## src/rtl/mult_div_unit.sv

```systemverilog
// Iterative MIPS HI/LO multiply/divide unit: shift-add multiply and restoring
// divide, one bit per cycle, with sign fix-up and MTHI/MTLO writes.
module mult_div_unit #(
   parameter int unsigned WIDTH = 32
) (
   input  logic             clk,
   input  logic             rst_n,
   input  logic             start,
   input  logic [1:0]       op,
   input  logic [WIDTH-1:0] a,
   input  logic [WIDTH-1:0] b,
   input  logic             mthi,
   input  logic             mtlo,
   input  logic [WIDTH-1:0] wdata,
   output logic             busy,
   output logic             done,
   output logic [WIDTH-1:0] hi,
   output logic [WIDTH-1:0] lo
);

   localparam int unsigned W2 = 2 * WIDTH;
   localparam int unsigned CW = $clog2(WIDTH + 1);

   typedef enum logic [1:0] {
      S_IDLE = 2'd0,
      S_RUN  = 2'd1,
      S_FIX  = 2'd2
   } state_t;

   state_t            r_state;
   state_t            w_next;
   logic [CW-1:0]     r_cnt;
   logic [W2-1:0]     r_acc;
   logic [WIDTH-1:0]  r_a;
   logic [WIDTH-1:0]  r_b;
   logic              r_is_div;
   logic              r_neg_res;
   logic              r_neg_a;
   logic              r_dz;
   logic              r_busy;
   logic              r_done;
   logic [WIDTH-1:0]  r_hi;
   logic [WIDTH-1:0]  r_lo;

   logic              w_signed;
   logic              w_a_neg;
   logic              w_b_neg;
   logic [WIDTH-1:0]  w_a_abs;
   logic [WIDTH-1:0]  w_b_abs;
   logic [WIDTH:0]    w_mul_sum;
   logic [W2-1:0]     w_mul_next;
   logic [WIDTH:0]    w_div_cand;
   logic [WIDTH:0]    w_div_diff;
   logic              w_div_ok;
   logic [W2-1:0]     w_div_next;
   logic [W2-1:0]     w_prod;
   logic [WIDTH-1:0]  w_quo;
   logic [WIDTH-1:0]  w_rem;
   logic [WIDTH-1:0]  w_a_orig;

   assign busy = r_busy;
   assign done = r_done;
   assign hi   = r_hi;
   assign lo   = r_lo;

   // Operand conditioning: op[0]=0 selects the signed variants
   assign w_signed = ~op[0];
   assign w_a_neg  = w_signed & a[WIDTH-1];
   assign w_b_neg  = w_signed & b[WIDTH-1];
   assign w_a_abs  = w_a_neg ? WIDTH'(-a) : a;
   assign w_b_abs  = w_b_neg ? WIDTH'(-b) : b;

   // Multiply step: accumulator upper half adds r_a when the multiplier LSB is set
   assign w_mul_sum  = {1'b0, r_acc[W2-1:WIDTH]} + (r_acc[0] ? {1'b0, r_a} : '0);
   assign w_mul_next = {w_mul_sum, r_acc[WIDTH-1:1]};

   // Divide step: remainder in upper half, dividend/quotient bits in lower half
   assign w_div_cand = r_acc[W2-1:WIDTH-1];
   assign w_div_diff = w_div_cand - {1'b0, r_b};
   assign w_div_ok   = ~w_div_diff[WIDTH];
   assign w_div_next = {(w_div_ok ? w_div_diff[WIDTH-1:0] : w_div_cand[WIDTH-1:0]),
                        r_acc[WIDTH-2:0], w_div_ok};

   assign w_prod   = r_neg_res ? W2'(-r_acc) : r_acc;
   assign w_quo    = r_neg_res ? WIDTH'(-r_acc[WIDTH-1:0]) : r_acc[WIDTH-1:0];
   assign w_rem    = r_neg_a ? WIDTH'(-r_acc[W2-1:WIDTH]) : r_acc[W2-1:WIDTH];
   assign w_a_orig = r_neg_a ? WIDTH'(-r_a) : r_a;

   always_ff @(posedge clk or negedge rst_n) begin
      if (!rst_n) r_state <= S_IDLE;
      else        r_state <= w_next;
   end

   always_comb begin
      w_next = r_state;
      case (r_state)
         S_IDLE:  if (start) w_next = S_RUN;
         S_RUN:   if (r_cnt == CW'(1)) w_next = S_FIX;
         S_FIX:   w_next = S_IDLE;
         default: w_next = S_IDLE;
      endcase
   end

   // Datapath and registered outputs
   always_ff @(posedge clk or negedge rst_n) begin
      if (!rst_n) begin
         r_cnt     <= '0;
         r_acc     <= '0;
         r_a       <= '0;
         r_b       <= '0;
         r_is_div  <= 1'b0;
         r_neg_res <= 1'b0;
         r_neg_a   <= 1'b0;
         r_dz      <= 1'b0;
         r_busy    <= 1'b0;
         r_done    <= 1'b0;
         r_hi      <= '0;
         r_lo      <= '0;
      end else begin
         r_done <= 1'b0;
         case (r_state)
            S_IDLE: begin
               if (mthi) r_hi <= wdata;
               if (mtlo) r_lo <= wdata;
               if (start) begin
                  r_a       <= w_a_abs;
                  r_b       <= w_b_abs;
                  r_is_div  <= op[1];
                  r_neg_res <= w_a_neg ^ w_b_neg;
                  r_neg_a   <= w_a_neg;
                  r_dz      <= op[1] & (b == '0);
                  r_acc     <= {{WIDTH{1'b0}}, (op[1] ? w_a_abs : w_b_abs)};
                  r_cnt     <= CW'(WIDTH);
                  r_busy    <= 1'b1;
               end
            end
            S_RUN: begin
               r_acc <= r_is_div ? w_div_next : w_mul_next;
               r_cnt <= r_cnt - CW'(1);
            end
            S_FIX: begin
               if (!r_is_div) begin
                  r_hi <= w_prod[W2-1:WIDTH];
                  r_lo <= w_prod[WIDTH-1:0];
               end else if (r_dz) begin
                  r_hi <= w_a_orig;
                  r_lo <= '1;
               end else begin
                  r_hi <= w_rem;
                  r_lo <= w_quo;
               end
               r_done <= 1'b1;
               r_busy <= 1'b0;
            end
            default: ;
         endcase
      end
   end

endmodule

```

## config.mk

```make
export PLATFORM = asap7
export DESIGN_NAME = mult_div_unit
export DESIGN_NICKNAME = d
export VERILOG_FILES = /design/src/rtl/mult_div_unit.sv
export SDC_FILE = /design/constraint.sdc
export NUM_CORES = 1
export LEC_CHECK = 0
export ABC_AREA = 1
export CORE_UTILIZATION = 34
export CORNER = BC
export CTS_CLUSTER_SIZE = 10
export DETAILED_ROUTE_END_ITERATION = 7
export DONT_BUFFER_PORTS = 1
export SYNTH_ARGS = -nofsm -noshare
export SYNTH_HDL_FRONTEND = slang
export SYNTH_SLANG_ARGS = --single-unit
```

## constraint.sdc

```tcl
# times in ps, capacitances in fF
create_clock -name clk -period 417 [get_ports clk]
set_input_delay 83.4 -clock clk [delete_from_list [all_inputs] [get_ports clk]]
set_output_delay 83.4 -clock clk [all_outputs]
set_load 1 [all_outputs]
```

## asap7_excerpts/config.mk

```make
# Excerpt of asap7/config.mk
# The design's config.mk overrides what is set with ?=.
export DONT_USE_CELLS          = *x1p*_ASAP7* *xp*_ASAP7*
export DONT_USE_CELLS          += SDF* ICG*
export IO_PLACER_H             ?= M4
export IO_PLACER_V             ?= M5
export PLACE_DENSITY ?= 0.60
export MIN_ROUTING_LAYER       ?= M2
export MIN_CLK_ROUTING_LAYER   ?= M4
export MAX_ROUTING_LAYER       ?= M7
```

## asap7_excerpts/tech.lef

```lef
# Excerpt of asap7/lef/asap7_tech_1x_201209.lef
LAYER M2
  TYPE ROUTING ;
  DIRECTION HORIZONTAL ;
  WIDTH 0.018 ;
  PITCH 0.045 0.036 ;
END M2
LAYER M3
  TYPE ROUTING ;
  DIRECTION VERTICAL ;
  PITCH 0.036 ;
  WIDTH 0.018 ;
END M3
LAYER M4
  TYPE ROUTING ;
  DIRECTION HORIZONTAL ;
  PITCH 0.048 ;
  WIDTH 0.024 ;
END M4
LAYER M5
  TYPE ROUTING ;
  DIRECTION VERTICAL ;
  PITCH 0.048 ;
  WIDTH 0.024 ;
END M5
LAYER M6
  TYPE ROUTING ;
  DIRECTION HORIZONTAL ;
  PITCH 0.064 ;
  WIDTH 0.032 ;
END M6
LAYER M7
  TYPE ROUTING ;
  DIRECTION VERTICAL ;
  PITCH 0.064 ;
  WIDTH 0.032 ;
  TYPE ROUTING ;
  DIRECTION VERTICAL ;
END M7
# Excerpt of asap7/lef/asap7sc7p5t_28_R_1x_220121a.lef
SITE asap7sc7p5t
  CLASS CORE ;
  SIZE 0.054 BY 0.270 ;
END asap7sc7p5t
```

## asap7_excerpts/setRC.tcl

```tcl
# Excerpt of asap7/setRC.tcl
# kohm/um and fF/um, for estimates until the routed wires are extracted.
set_layer_rc -layer M2 -resistance 4.62311E-02 -capacitance 1.84542E-01
set_layer_rc -layer M3 -resistance 3.63251E-02 -capacitance 1.53955E-01
set_layer_rc -layer M4 -resistance 2.03083E-02 -capacitance 1.89434E-01
set_layer_rc -layer M5 -resistance 1.93005E-02 -capacitance 1.71593E-01
set_layer_rc -layer M6 -resistance 1.18619E-02 -capacitance 1.76146E-01
set_layer_rc -layer M7 -resistance 1.25311E-02 -capacitance 1.47030E-01
set_wire_rc -signal -resistance 3.23151E-02 -capacitance 1.73323E-01
set_wire_rc -clock -resistance 5.13971E-02 -capacitance 1.44549E-01
```

## asap7_excerpts/cells.lib

```liberty
/* An excerpt, not the whole library; the values are those that the flow read. Cells: for some kinds
   of gate, the type with the most instances after synthesis of the first run. It also covers part
   of the worst setup path after layout of the first run. Some of that path's arcs have their delay
   table, in full. Units and nominal conditions, the same in each file, are given once. Other cells,
   attributes and tables are omitted. */
/* asap7/lib/NLDM/asap7sc7p5t_INVBUF_RVT_FF_nldm_220122.lib.gz */
library (asap7sc7p5t_INVBUF_RVT_FF_nldm_211120) {
  delay_model : table_lookup;
  capacitive_load_unit (1,ff);
  leakage_power_unit : "1pW";
  time_unit : "1ps";
  voltage_unit : "1V";
  input_threshold_pct_fall : 50;
  input_threshold_pct_rise : 50;
  nom_temperature : 0;
  nom_voltage : 0.77;
  output_threshold_pct_fall : 50;
  output_threshold_pct_rise : 50;
  slew_lower_threshold_pct_fall : 10;
  slew_lower_threshold_pct_rise : 10;
  slew_upper_threshold_pct_fall : 90;
  slew_upper_threshold_pct_rise : 90;
  operating_conditions (PVT_0P77V_0C) {
    process : 1;
    temperature : 0;
    voltage : 0.77;
  }
  cell (INVx1_ASAP7_75t_R) {
    area : 0.04374;
    leakage_power () {
      value : 32.6162;
    }
    pin (Y) {
      direction : output;
      function : "!A";
    }
    pin (A) {
      direction : input;
      capacitance : 0.683716;
    }
  }
}
/* asap7/lib/NLDM/asap7sc7p5t_SIMPLE_RVT_FF_nldm_211120.lib.gz */
library (asap7sc7p5t_SIMPLE_RVT_FF_nldm_250407) {
  lu_table_template (delay_template_7x7) {
    variable_1 : input_net_transition;
    variable_2 : total_output_net_capacitance;
  }
  cell (NAND2x1_ASAP7_75t_R) {
    area : 0.08748;
    cell_leakage_power : 73.0228;
    leakage_power () {
      value : 73.0228;
    }
    pin (Y) {
      direction : output;
      function : "(!A) + (!B)";
    }
    pin (A) {
      direction : input;
      capacitance : 1.07898;
    }
    pin (B) {
      direction : input;
      capacitance : 1.08055;
    }
  }
  cell (NAND2x2_ASAP7_75t_R) {
    area : 0.1458;
    pin (Y) {
      direction : output;
      function : "(!A) + (!B)";
      timing () {
        related_pin : "A";
        timing_sense : negative_unate;
        timing_type : combinational;
        cell_rise (delay_template_7x7) {
          index_1 ("5, 10, 20, 40, 80, 160, 320");
          index_2 ("1.44, 2.88, 5.76, 11.52, 23.04, 46.08, 92.16");
          values ( \
            "7.70223, 9.71987, 13.6363, 21.3366, 36.6264, 67.135, 128.084", \
            "9.34862, 11.3785, 15.3199, 23.0438, 38.3531, 68.8662, 129.848", \
            "12.2252, 14.6549, 18.7669, 26.515, 41.8539, 72.3806, 133.367", \
            "16.3774, 19.5022, 24.8643, 33.517, 48.88, 79.4439, 140.475", \
            "22.4811, 26.5498, 33.5988, 44.9362, 62.9085, 93.5507, 154.657", \
            "31.7285, 37.1278, 46.3945, 61.2255, 84.9883, 121.485, 183.076", \
            "46.8582, 53.7978, 65.5195, 85.1937, 116.415, 164.683, 238.864" \
          );
        }
      }
    }
    pin (A) {
      direction : input;
      capacitance : 2.09909;
    }
    pin (B) {
      direction : input;
      capacitance : 2.22176;
    }
  }
  cell (NOR2x1_ASAP7_75t_R) {
    area : 0.08748;
    cell_leakage_power : 45.8729;
    leakage_power () {
      value : 45.8729;
    }
    pin (Y) {
      direction : output;
      function : "(!A * !B)";
    }
    pin (A) {
      direction : input;
      capacitance : 1.08944;
    }
    pin (B) {
      direction : input;
      capacitance : 1.10419;
    }
  }
  cell (NOR2x2_ASAP7_75t_R) {
    area : 0.1458;
    pin (Y) {
      direction : output;
      function : "(!A * !B)";
      timing () {
        related_pin : "B";
        timing_sense : negative_unate;
        timing_type : combinational;
        cell_fall (delay_template_7x7) {
          index_1 ("5, 10, 20, 40, 80, 160, 320");
          index_2 ("1.44, 2.88, 5.76, 11.52, 23.04, 46.08, 92.16");
          values ( \
            "5.86813, 7.70801, 11.1926, 17.9782, 31.4243, 58.2218, 111.784", \
            "7.20706, 9.18673, 12.7118, 19.545, 33.0224, 59.8424, 113.377", \
            "8.93499, 11.553, 15.7468, 22.679, 36.2024, 63.0602, 116.682", \
            "11.2469, 14.6501, 20.1329, 28.7236, 42.6161, 69.531, 123.135", \
            "14.3224, 18.793, 26.023, 37.358, 54.6758, 82.4575, 136.105", \
            "18.4472, 24.3319, 33.7411, 48.7668, 71.5415, 106.529, 162.142", \
            "23.7494, 31.6237, 44.0818, 63.6772, 93.9787, 140.067, 210.148" \
          );
        }
      }
    }
    pin (A) {
      direction : input;
      capacitance : 2.10831;
    }
    pin (B) {
      direction : input;
      capacitance : 2.22658;
    }
  }
}
```

* Yosys cells after proc, flatten, opt, wreduce, memory -nomap -nowiden *
Cells that the tools add are included.

cells by class
  add/sub/neg operators = 9
  eq/ne operators = 7
  mux-type cells = 28
  bitwise operators = 6
  reduce and logical (&&, ||, !) cells = 10

operator list
  kind                                                  number
  2-to-1 mux 32 bit                                     14
  2-to-1 mux 64 bit                                     3
  negation 32 bit                                       5
  one-hot mux 32 bit (2 select lines)                   2
  one-hot mux 64 bit (2 select lines)                   1
  negation 64 bit                                       1
  adder 32 x 32 -> 33 bit                               1
  subtractor 33 x 32 -> 33 bit                          1
  zero test 32 bit                                      1
  one-hot mux 6 bit (2 select lines)                    1
  AND reduction 2 bit                                   6
  inequality test 2 bit (second input constant)         4
  equality test 6 x 1 -> 1 bit (second input constant)  1
  2-to-1 mux 6 bit                                      1
  subtractor 6 x 1 -> 6 bit (second input constant)     1
  2-to-1 mux 2 bit                                      2
  one-hot mux 2 bit (2 select lines)                    1
  nonzero test 2 bit                                    2
  bitwise AND 1 bit                                     3
  equality test 2 x 1 -> 1 bit (second input constant)  1
  equality test 2 bit (second input constant)           1
  zero test 2 bit                                       1
  2-to-1 mux 1 bit                                      2
  NOT 1 bit                                             2
  2 further kinds                                       2

word-level totals
  flip-flop bits (word level) = 206
  input bits = 103
  output and inout bits = 66
  word-level logic and storage cells = 73

* Depth between registers and ports, before layout *
Gate-level depths: netlist of the first run.

  depth in word-level cells = 6
  gate-level depth with buffers = 17
  depth with buffers taken out = 15

* Least setup slack after synthesis of the first run *
Ideal clock, no wire load.

  path type = reg2reg
  start = reg r_acc[31]
  end = reg r_acc[44]
  library setup time = 15.0 ps
  data arrival time = 275.1 ps
  data required time = 402.0 ps
  path slack = 126.9 ps
  cell stages (with the launch flop) = 15
  buffers on the path = 1
  period minus slack after synthesis = 290.1 ps
  cells stage by stage = DFFASRHQNx1 -> INVx1 -> NOR2x1 -> FAx1 -> NAND2x1 -> AOI21x1 -> NAND2x1 -> AOI21x1 -> OAI21x1 -> NAND2x2 -> XOR2x2 -> BUFx3 -> AO21x1 -> NOR2x1 -> OAI21x1

between the ends
  cells in the longest elaborated chain, start to end = 4

RTL lines
  item                                 RTL line  RTL
  from (decl)                          33        logic [W2-1:0] r_acc;
  from (signal assigned)               132       r_acc <= {{WIDTH{1'b0}}, (op[1] ? w_a_abs : w_b_abs)};
  from (signal assigned)               138       r_acc <= r_is_div ? w_div_next : w_mul_next;
  subtractor 33 x 32 -> 33 bit         79        assign w_div_diff = w_div_cand - {1'b0, r_b};
  2-to-1 mux 32 bit                    81        assign w_div_next = {(w_div_ok ? w_div_diff[WIDTH-1:0] : w_div_cand[WIDTH-1:0]),
  2-to-1 mux 64 bit                    138
  one-hot mux 64 bit (2 select lines)  121       case (r_state)

No other way between the ends.
A chain may end at the register's enable or synchronous reset.

* Worst setup path in the final report of the first run *
  start = reg r_acc[57]
  end = reg r_acc[44]

Same word-level chain as after synthesis.

* Use of the excerpt's cells after synthesis of the first run *
instances and area
  cell              number  total area (um^2)
  NOR2x1            434     37.966
  INVx1             424     18.546
  NAND2x1           383     33.505
  NAND2x2           11      1.604
  NOR2x2            6       0.875
  other types (38)  2058    277.866
  total             3316    370.361

* Cell delays on the worst setup path of the routed design of the first run *
Extracted parasitics: loads include the wires, and delays are computed at the effective capacitance, not at the whole load.

launch
  path type = reg2reg
  clock arrival at the launching flip-flop = 71.9 ps

arc by arc
  cell         timing arc  edge in and out  input wire delay (ps)  input transition (ps)  load (fF)  cell delay (ps)  arrival at the output (ps)
  DFFASRHQNx1  CLK to QN   rise to fall     0.0                    9.7                    11.64      72.7             144.6
  INVx3        A to Y      fall to rise     1.4                    71.1                   7.80       25.0             171.0
  NAND2x2      B to Y      rise to fall     0.9                    32.8                   3.60       12.6             184.6
  NAND2x2      A to Y      fall to rise     0.4                    17.8                   4.70       16.4             201.3
  NOR2x2       B to Y      rise to fall     0.4                    22.7                   6.10       16.6             218.3
  NAND2x2      B to Y      fall to rise     0.4                    21.6                   3.77       14.6             233.3
  NOR2x1       A to Y      rise to fall     0.3                    19.5                   2.84       16.5             250.0
  AOI21x1      A1 to Y     fall to rise     0.3                    20.4                   5.86       23.7             274.1
  NAND2x2      A to Y      rise to fall     0.6                    40.0                   2.28       10.2             284.9
  XOR2x2       A to Y      fall to rise     0.2                    14.4                   20.91      46.2             331.2
  BUFx3        A to Y      rise to rise     7.9                    77.8                   11.29      33.2             372.3
  AO21x1       A1 to Y     rise to rise     0.9                    27.9                   1.13       16.8             389.9
  NOR2x1       B to Y      rise to fall     0.0                    12.4                   1.34       9.3              399.3
  OAI21x1      A2 to Y     fall to rise     0.1                    12.4                   0.72       9.2              408.6

end of the path
  data arrival time = 408.7 ps
  data required time = 474.1 ps
  path slack = 65.4 ps

==> results of run 1 <==
==> worst max-delay path: cells and delay by family (launching register included) <==
family	cells	cell delay, ps
flip-flops	1	73
buffers and inverters	2	58
XOR/XNOR	1	46
AO/OA/AOI/OAI	3	50
AND/OR/NAND/NOR	7	96
==> metrics by stage <==
| step | hold WS [ps] | worst slack, ps | instance area [um^2] | std cells |
|---|---|---|---|---|
| 2_1_floorplan | 36.89 | 126.9 | 379.3 | 3521 |
| 3_3_place_gp | 39.30 | 74.97 | 379.4 | 3702 |
| 4_1_cts | 6.167 | 67.83 | 387.1 | 3728 |
| 6_report | 12.47 | 65.41 | 387.9 | 3731 |
| 5_1_grt | 7.821 | 55.52 | 387.9 | 3731 |
| 3_5_place_dp | 39.40 | 72.91 | 379.4 | 3702 |
==> worst min-delay path by stage <==
stage                 from          to  slack, ps  cells past startpoint
finish               rst_n   r_acc[20]         12                      1
global route         rst_n  r_state[0]          8                      1
CTS                  rst_n       hi[4]          6                      0
detailed placement  lo[12]      lo[12]         39                      1
global placement    lo[12]      lo[12]         39                      1
floorplan            lo[5]       lo[5]         37                      1
==> flip-flops by register name, indices dropped and copies added (netlist names) <==
| name | cells |
|---|---|
| done | 1 |
| r_dz | 1 |
| r_state | 2 |
| r_neg_res | 1 |
| busy | 1 |
| r_acc | 64 |
| r_cnt | 6 |
| r_a | 32 |
| r_b | 32 |
| hi | 32 |
| r_is_div | 1 |
| r_neg_a | 1 |
| lo | 32 |
==> repair_timing <==
item / in CTS / in global routing
setup buffers: 0 / 0
hold buffers: 0 / 1
hold endpoints to repair: 0 / 11
==> area by class of cell <==
| type | count | area (um^2) | area share (%) |
|---|---|---|---|
| timing repair buffer | 58 | 6.401 | 1.650 |
| clock buffer | 25 | 7.582 | 1.955 |
| sequential | 206 | 78.09 | 20.13 |
| tie | 206 | 9.010 | 2.323 |
| clock inverter | 1 | 0.07290 | 0.01879 |
| inverter | 444 | 19.84 | 5.116 |
| multi-input combinational | 2488 | 258.1 | 66.53 |
| tap | 303 | 8.835 | 2.278 |
==> layer usage <==
metal  vias up  track usage (%)  part of all wire, %
M2       16640            25.70                   38
M5           2            1.761                  2.8
M4         188            2.966                   11
M6           2         0.009992                    0
M3        1847            22.51                   49
M7           -          0.03162                0.026
M1       10730                -                    -
==> kinds of logic (layout without fill, tap and decap cells) <==
family / Yosys count / in the layout / share of synthesized area (%)
other cells: 1 / 206 / 0.01181
xor+xnor: 165 / 165 / 7.153
compound gates: 1099 / 1099 / 31.71
flops: 206 / 206 / 21.08
simple gates: 1221 / 1221 / 30.64
buf+inv: 621 / 528 / 9.251
fa+ha+maj: 3 / 3 / 0.1457
==> cell usage after synthesis, types with 2 or more instances <==
cell type and instances:
OA22x2 3, XNOR2x2 28, AND4x1 17, AO21x1 352, BUFx2 135, OR3x1 10, NAND2x2 11, NOR3x1 18
AO32x1 7, XOR2x1 2, DFFASRHQNx1 206, INVx2 16, FAx1 2, OR4x1 11, OA211x2 3, BUFx3 25
OR5x1 4, AO221x1 3, OAI21x1 309, AND3x1 87, INVx1 424, NOR2x1 434, BUFx4f 3, NOR2x2 6
AND2x2 172, XOR2x2 135, OA21x2 100, AOI22x1 20, AOI21x1 298, NAND3x1 52, INVx3 4, NAND2x1 383
OR2x2 14, AND5x1 2, BUFx6f 12
==> power breakdown <==
group	internal, uW	switching [uW]
clock	516	329
combinational	3110	4470
sequential	1300	634
==> flow_summary.yaml, run 1 <==
die:
  die_x_um: 35.00
  die_h_um: 35.00
  rows: 121
  core_area_um2: 1076
  start_util_pct: 34.42
  ios: 169
  die-area_um2: 1225
setup_path:
  cp_data_required_time_ps: 474
  startpoint: "r_acc[57]"
  crit_top_cell: "NAND2x2"
  crit_path_end_kind: "register"
  crit_path_start_kind: "register"
  reg2reg_slack_ps: 65
  crit_chain: "INVx3 -> NAND2x2 -> NAND2x2 -> NOR2x2 -> NAND2x2 -> NOR2x1 -> AOI21x1 -> NAND2x2 -> XOR2x2 -> BUFx3 -> AO21x1 -> NOR2x1 -> OAI21x1"
  arrival_ps: 409
  r2r_cells: 13
  slowest_delay_ps: 73
  critPathKind: "register to register"
  worstPathMaxFanout: 19
  slowest_stage: "DFFASRHQNx1"
  timing.rr.start: "r_acc[57]"
  r2r_end: "r_acc[44]"
  setup.worst_path.end: "r_acc[44]"
yosys:
  ys_types: 43
  synth_top_area_cell: "DFFASRHQNx1"
  netlist_top_cells_area: "DFFASRHQNx1, NOR2x1, OAI21x1"
  async_flop_share_pct: 100.0
  yosys_warnings: 1
  seq_area_frac_synth_pct: 21.08
  ys.flop_type: "DFFASRHQNx1"
  syn_area_um2: 370.4
  yosysTopAreaCellShare_pct: 21.08
  ys_ff_latch: 206
  syn-instance-count: 3316
  syn_area_per_cell_um2: 0.1117
sta:
  maxSlewHeadroom_pct: 6.377
  min_period_over_period_pct: 84.31
  hold_violations: 0
  skew_ps: 8.166
  worst_pin_slew_ps: 299.6
  setup_violations: 0
  fmax_mhz: 2844
  setup_tns_ps: 0
  rsz0062_at_grt: "no"
  slew_violations: 0
  final.min_clock_period_ps: 351.6
route:
  drtAntennaViolNets: 0
  wl_per_cell_um: 3.066
  wl_m2_um: 4345
  m4RoutedLength_um: 1202
  first_pass_iters: 5
  vias_per_cell: 7.882
  drt-initial-drc-count: 530
  route.vias.total: 29410
  routed_wl_um: 11440
  drc: 0
  wl_m3_um: 5562
clock_network:
  cts_resized: 0
  cts_inserted_buffers: 24
  clock_latency_ps: 74
  cts_tree: "built"
  cts.sinks: 206
  clk_pin_slew_ps: 10
  clockBufferDepth: 3
  ctsHtreeMaxLevel: 1
  cts_root_buf: "BUFx8"
cells_and_area:
  final_cell_mix: "NOR2x1, INVx1, NAND2x1, AO21x1, OAI21x1"
  fill_cells: 5518
  drive_gt1_share_pct: 17.09
  utilization_pct: 36.04
  layout_commonest_cell: "NOR2x1"
  area_growth_pct: 4.732
  fin_nets: 3533
  insertedDiodeCount: 0
grt:
  grt_max_degree: 207
  track_usage_pct: 10.90
  grt-ovfl-total: 0
  grt_pass1_wl_um: 16280
  grt_pass1_vias: 25050
placement:
  gp_congestion: 0.6315
  dp_hpwl_um: 9376
  portBuffers: 0
power:
  powerDensity_nw_per_um2: 26720
  leakagePower_uw: 0.2179
  ir_drop_mv: 7.608
  total_power_uw: 10370
hold_path:
  hold_class: "input port to async pin"
outcome:
  status: "completed"
job:
  drv_cap: 0
Note: power is estimated with default switching activity, not from simulation.
==> run 2, diff against run 1 <==
==> constraint.sdc (replaced) <==
# times in ps, capacitances in fF
create_clock -name clk -period 290 [get_ports clk]
set_input_delay 58 -clock clk [delete_from_list [all_inputs] [get_ports clk]]
set_output_delay 58 -clock clk [all_outputs]
set_load 1 [all_outputs]
==> flow_summary.yaml, run 2 (synthesized netlist as in run 1, its figures left out) <==
setup_path:
  worstPathMaxFanout: 8
  r2r_cells: 15
  timing.rr.start: "r_acc[0]"
  crit_path_start_kind: "register"
  reg2reg_slack_ps: -7
  arrival_ps: 351
  crit_path_end_kind: "register"
  critPathKind: "register to register"
  cp_data_required_time_ps: 345
  r2r_end: "r_acc[54]"
clock_network:
  cts_tree: "built"
  clock_latency_ps: 72
  cts_root_buf: "BUFx8"
  clk_pin_slew_ps: 9
  cts_inserted_buffers: 24
  ctsHtreeMaxLevel: 1
  clockBufferDepth: 3
  cts.sinks: 206
sta:
  hold_violations: 0
  worst_slack_ps: -6.803
  final.min_clock_period_ps: 296.8
  slew_violations: 0
  min_period_over_period_pct: 102.3
  skew_ps: 7.867
  worst_pin_slew_ps: 293.9
  setup_violations: 13
  maxSlewHeadroom_pct: 8.169
  rsz0062_at_grt: "yes"
  fmax_mhz: 3369
  timing.hold.ws_ps: 2.752
die:
  die_x_um: 35.00
  start_util_pct: 34.42
  core_area_um2: 1076
  ios: 169
  rows: 121
  die_h_um: 35.00
  die-area_um2: 1225
route:
  first_pass_iters: 4
  route.vias.total: 30560
  drt-initial-drc-count: 570
  drc: 0
  drtAntennaViolNets: 0
  routed_wl_um: 11600
  wl_per_cell_um: 2.900
  vias_per_cell: 7.638
hold_path:
  min_to: "hi[30]"
  min-delay-start: "wdata[30]"
  holdPathStages: 3
  hold_class: "input port to register"
power:
  powerDensity_nw_per_um2: 38780
  pwr-share-seq_pct: 15.4
  power_switching_uw: 8103
  ir_drop_mv: 11.46
  leakagePower_uw: 0.2429
  internal_power_uw: 7980
  swShare_pct: 50.38
  total_power_uw: 16080
  pwr-share-comb_pct: 77.0
  clock_power_share_pct: 7.5
cells_and_area:
  largest_register: "r_acc"
  drive_gt1_share_pct: 24.39
  fin_nets: 3803
  area_growth_pct: 11.98
  largest_reg_flops: 64
  final_cell_mix: "NOR2x1, INVx1, NAND2x1, AO21x1, OAI21x1"
  insertedDiodeCount: 0
  final_cells: 4001
  layout_commonest_cell: "NOR2x1"
  fill_cells: 5560
placement:
  pre_cts_slack_ps: -5.373
  dp_hpwl_um: 9533
  gp_congestion: 0.6370
  portBuffers: 0
  dp.cells: 3875
grt:
  grt_pass1_vias: 25940
  track_usage_pct: 11.03
  grt_pass1_wl_um: 16420
  grt_max_degree: 61
  grt-ovfl-total: 0
outcome:
  status: "finished, violations left"
  violations: "negative setup slack"
job:
  drv_cap: 0
-- run 2: cell count changes in the layout (fill, tap and decap cells not counted), moves of 16 or more --
| cell | previous run | this run |
|---|---|---|
| BUFx2 | 1 | 36 |
| BUFx3 | 42 | 251 |
| BUFx6f | 13 | 35 |
| NOR2x1 | 433 | 414 |
| NAND2x2 | 11 | 27 |
| NAND2x1 | 383 | 367 |
| NOR2x2 | 7 | 26 |
-- run 2: cell type report --
| type | count | area [um^2] | area share (%) |
|---|---|---|---|
| multi-input combinational | 2488 | 260.3 | 62.76 |
| sequential | 206 | 78.09 | 18.83 |
| timing repair buffer | 328 | 30.88 | 7.446 |
| inverter | 444 | 19.97 | 4.816 |
| tie | 206 | 9.010 | 2.173 |
| tap | 303 | 8.835 | 2.130 |
| clock buffer | 25 | 7.582 | 1.828 |
| clock inverter | 1 | 0.07290 | 0.01758 |
-- run 2: how the worst max path moves through the flow --
stage / slack, ps / start / end / cells past startpoint
after floorplan: 3 / r_acc[0] / r_acc[47] / 13
after global placement: -4 / r_acc[0] / r_acc[58] / 16
after CTS: -3 / r_acc[0] / r_acc[58] / 16
final: -7 / r_acc[0] / r_acc[54] / 15
after global routing: -11 / r_acc[32] / r_acc[62] / 14
after detailed placement: -5 / r_acc[0] / r_acc[58] / 16
-- run 2: power groups by stage --
stage               registers [uW]  clock network [uW]  logic [uW]
CTS                           2490                1220       11800
finish                        2480                1210       12400
global placement              2500                   0       11700
detailed placement            2510                   0       11700
global route                  2510                1260       12800
floorplan                     2320                   0        9950
-- run 2: stage by stage --
step | util (%) | area [um^2] | setup TNS, ps
2_1_floorplan | - | 379.3 | 0
5_1_grt | 38.54 | 414.7 | -149.9
3_5_place_dp | 36.76 | 395.6 | -15.87
3_3_place_gp | 36.76 | 395.6 | -5.681
6_report | 38.54 | 414.7 | -29.62
4_1_cts | 37.84 | 407.2 | -7.310
-- run 2: critical path: stages (launching register included) --
cell         delay (ps)
DFFASRHQNx1          46
BUFx6f               21
BUFx12f              20
NOR2x2                9
XOR2x2               32
NAND2x1              11
INVx1                13
NAND2x1              11
NOR2x1               11
OAI21x1              14
AOI21x1              18
NOR2x1               16
AND2x2               19
NOR2x1               10
AOI21x1              10
OAI21x1               9
-- run 2: per-layer routing --
layer	global-route usage (%)	up-vias	routed length [um]
M5	1.985	0	360
M1	-	11270	-
M7	0	-	0
M3	23.12	1885	5752
M4	2.941	208	1253
M2	25.51	17200	4237
M6	0	0	0
-- run 2: what timing repair did --
item,in CTS,in global routing
pin swaps,8,24
gates cloned,0,5
endpoints found under the setup margin,16,42
endpoints found under the hold margin,109,1
hold buffers,34,2
setup buffers,12,47
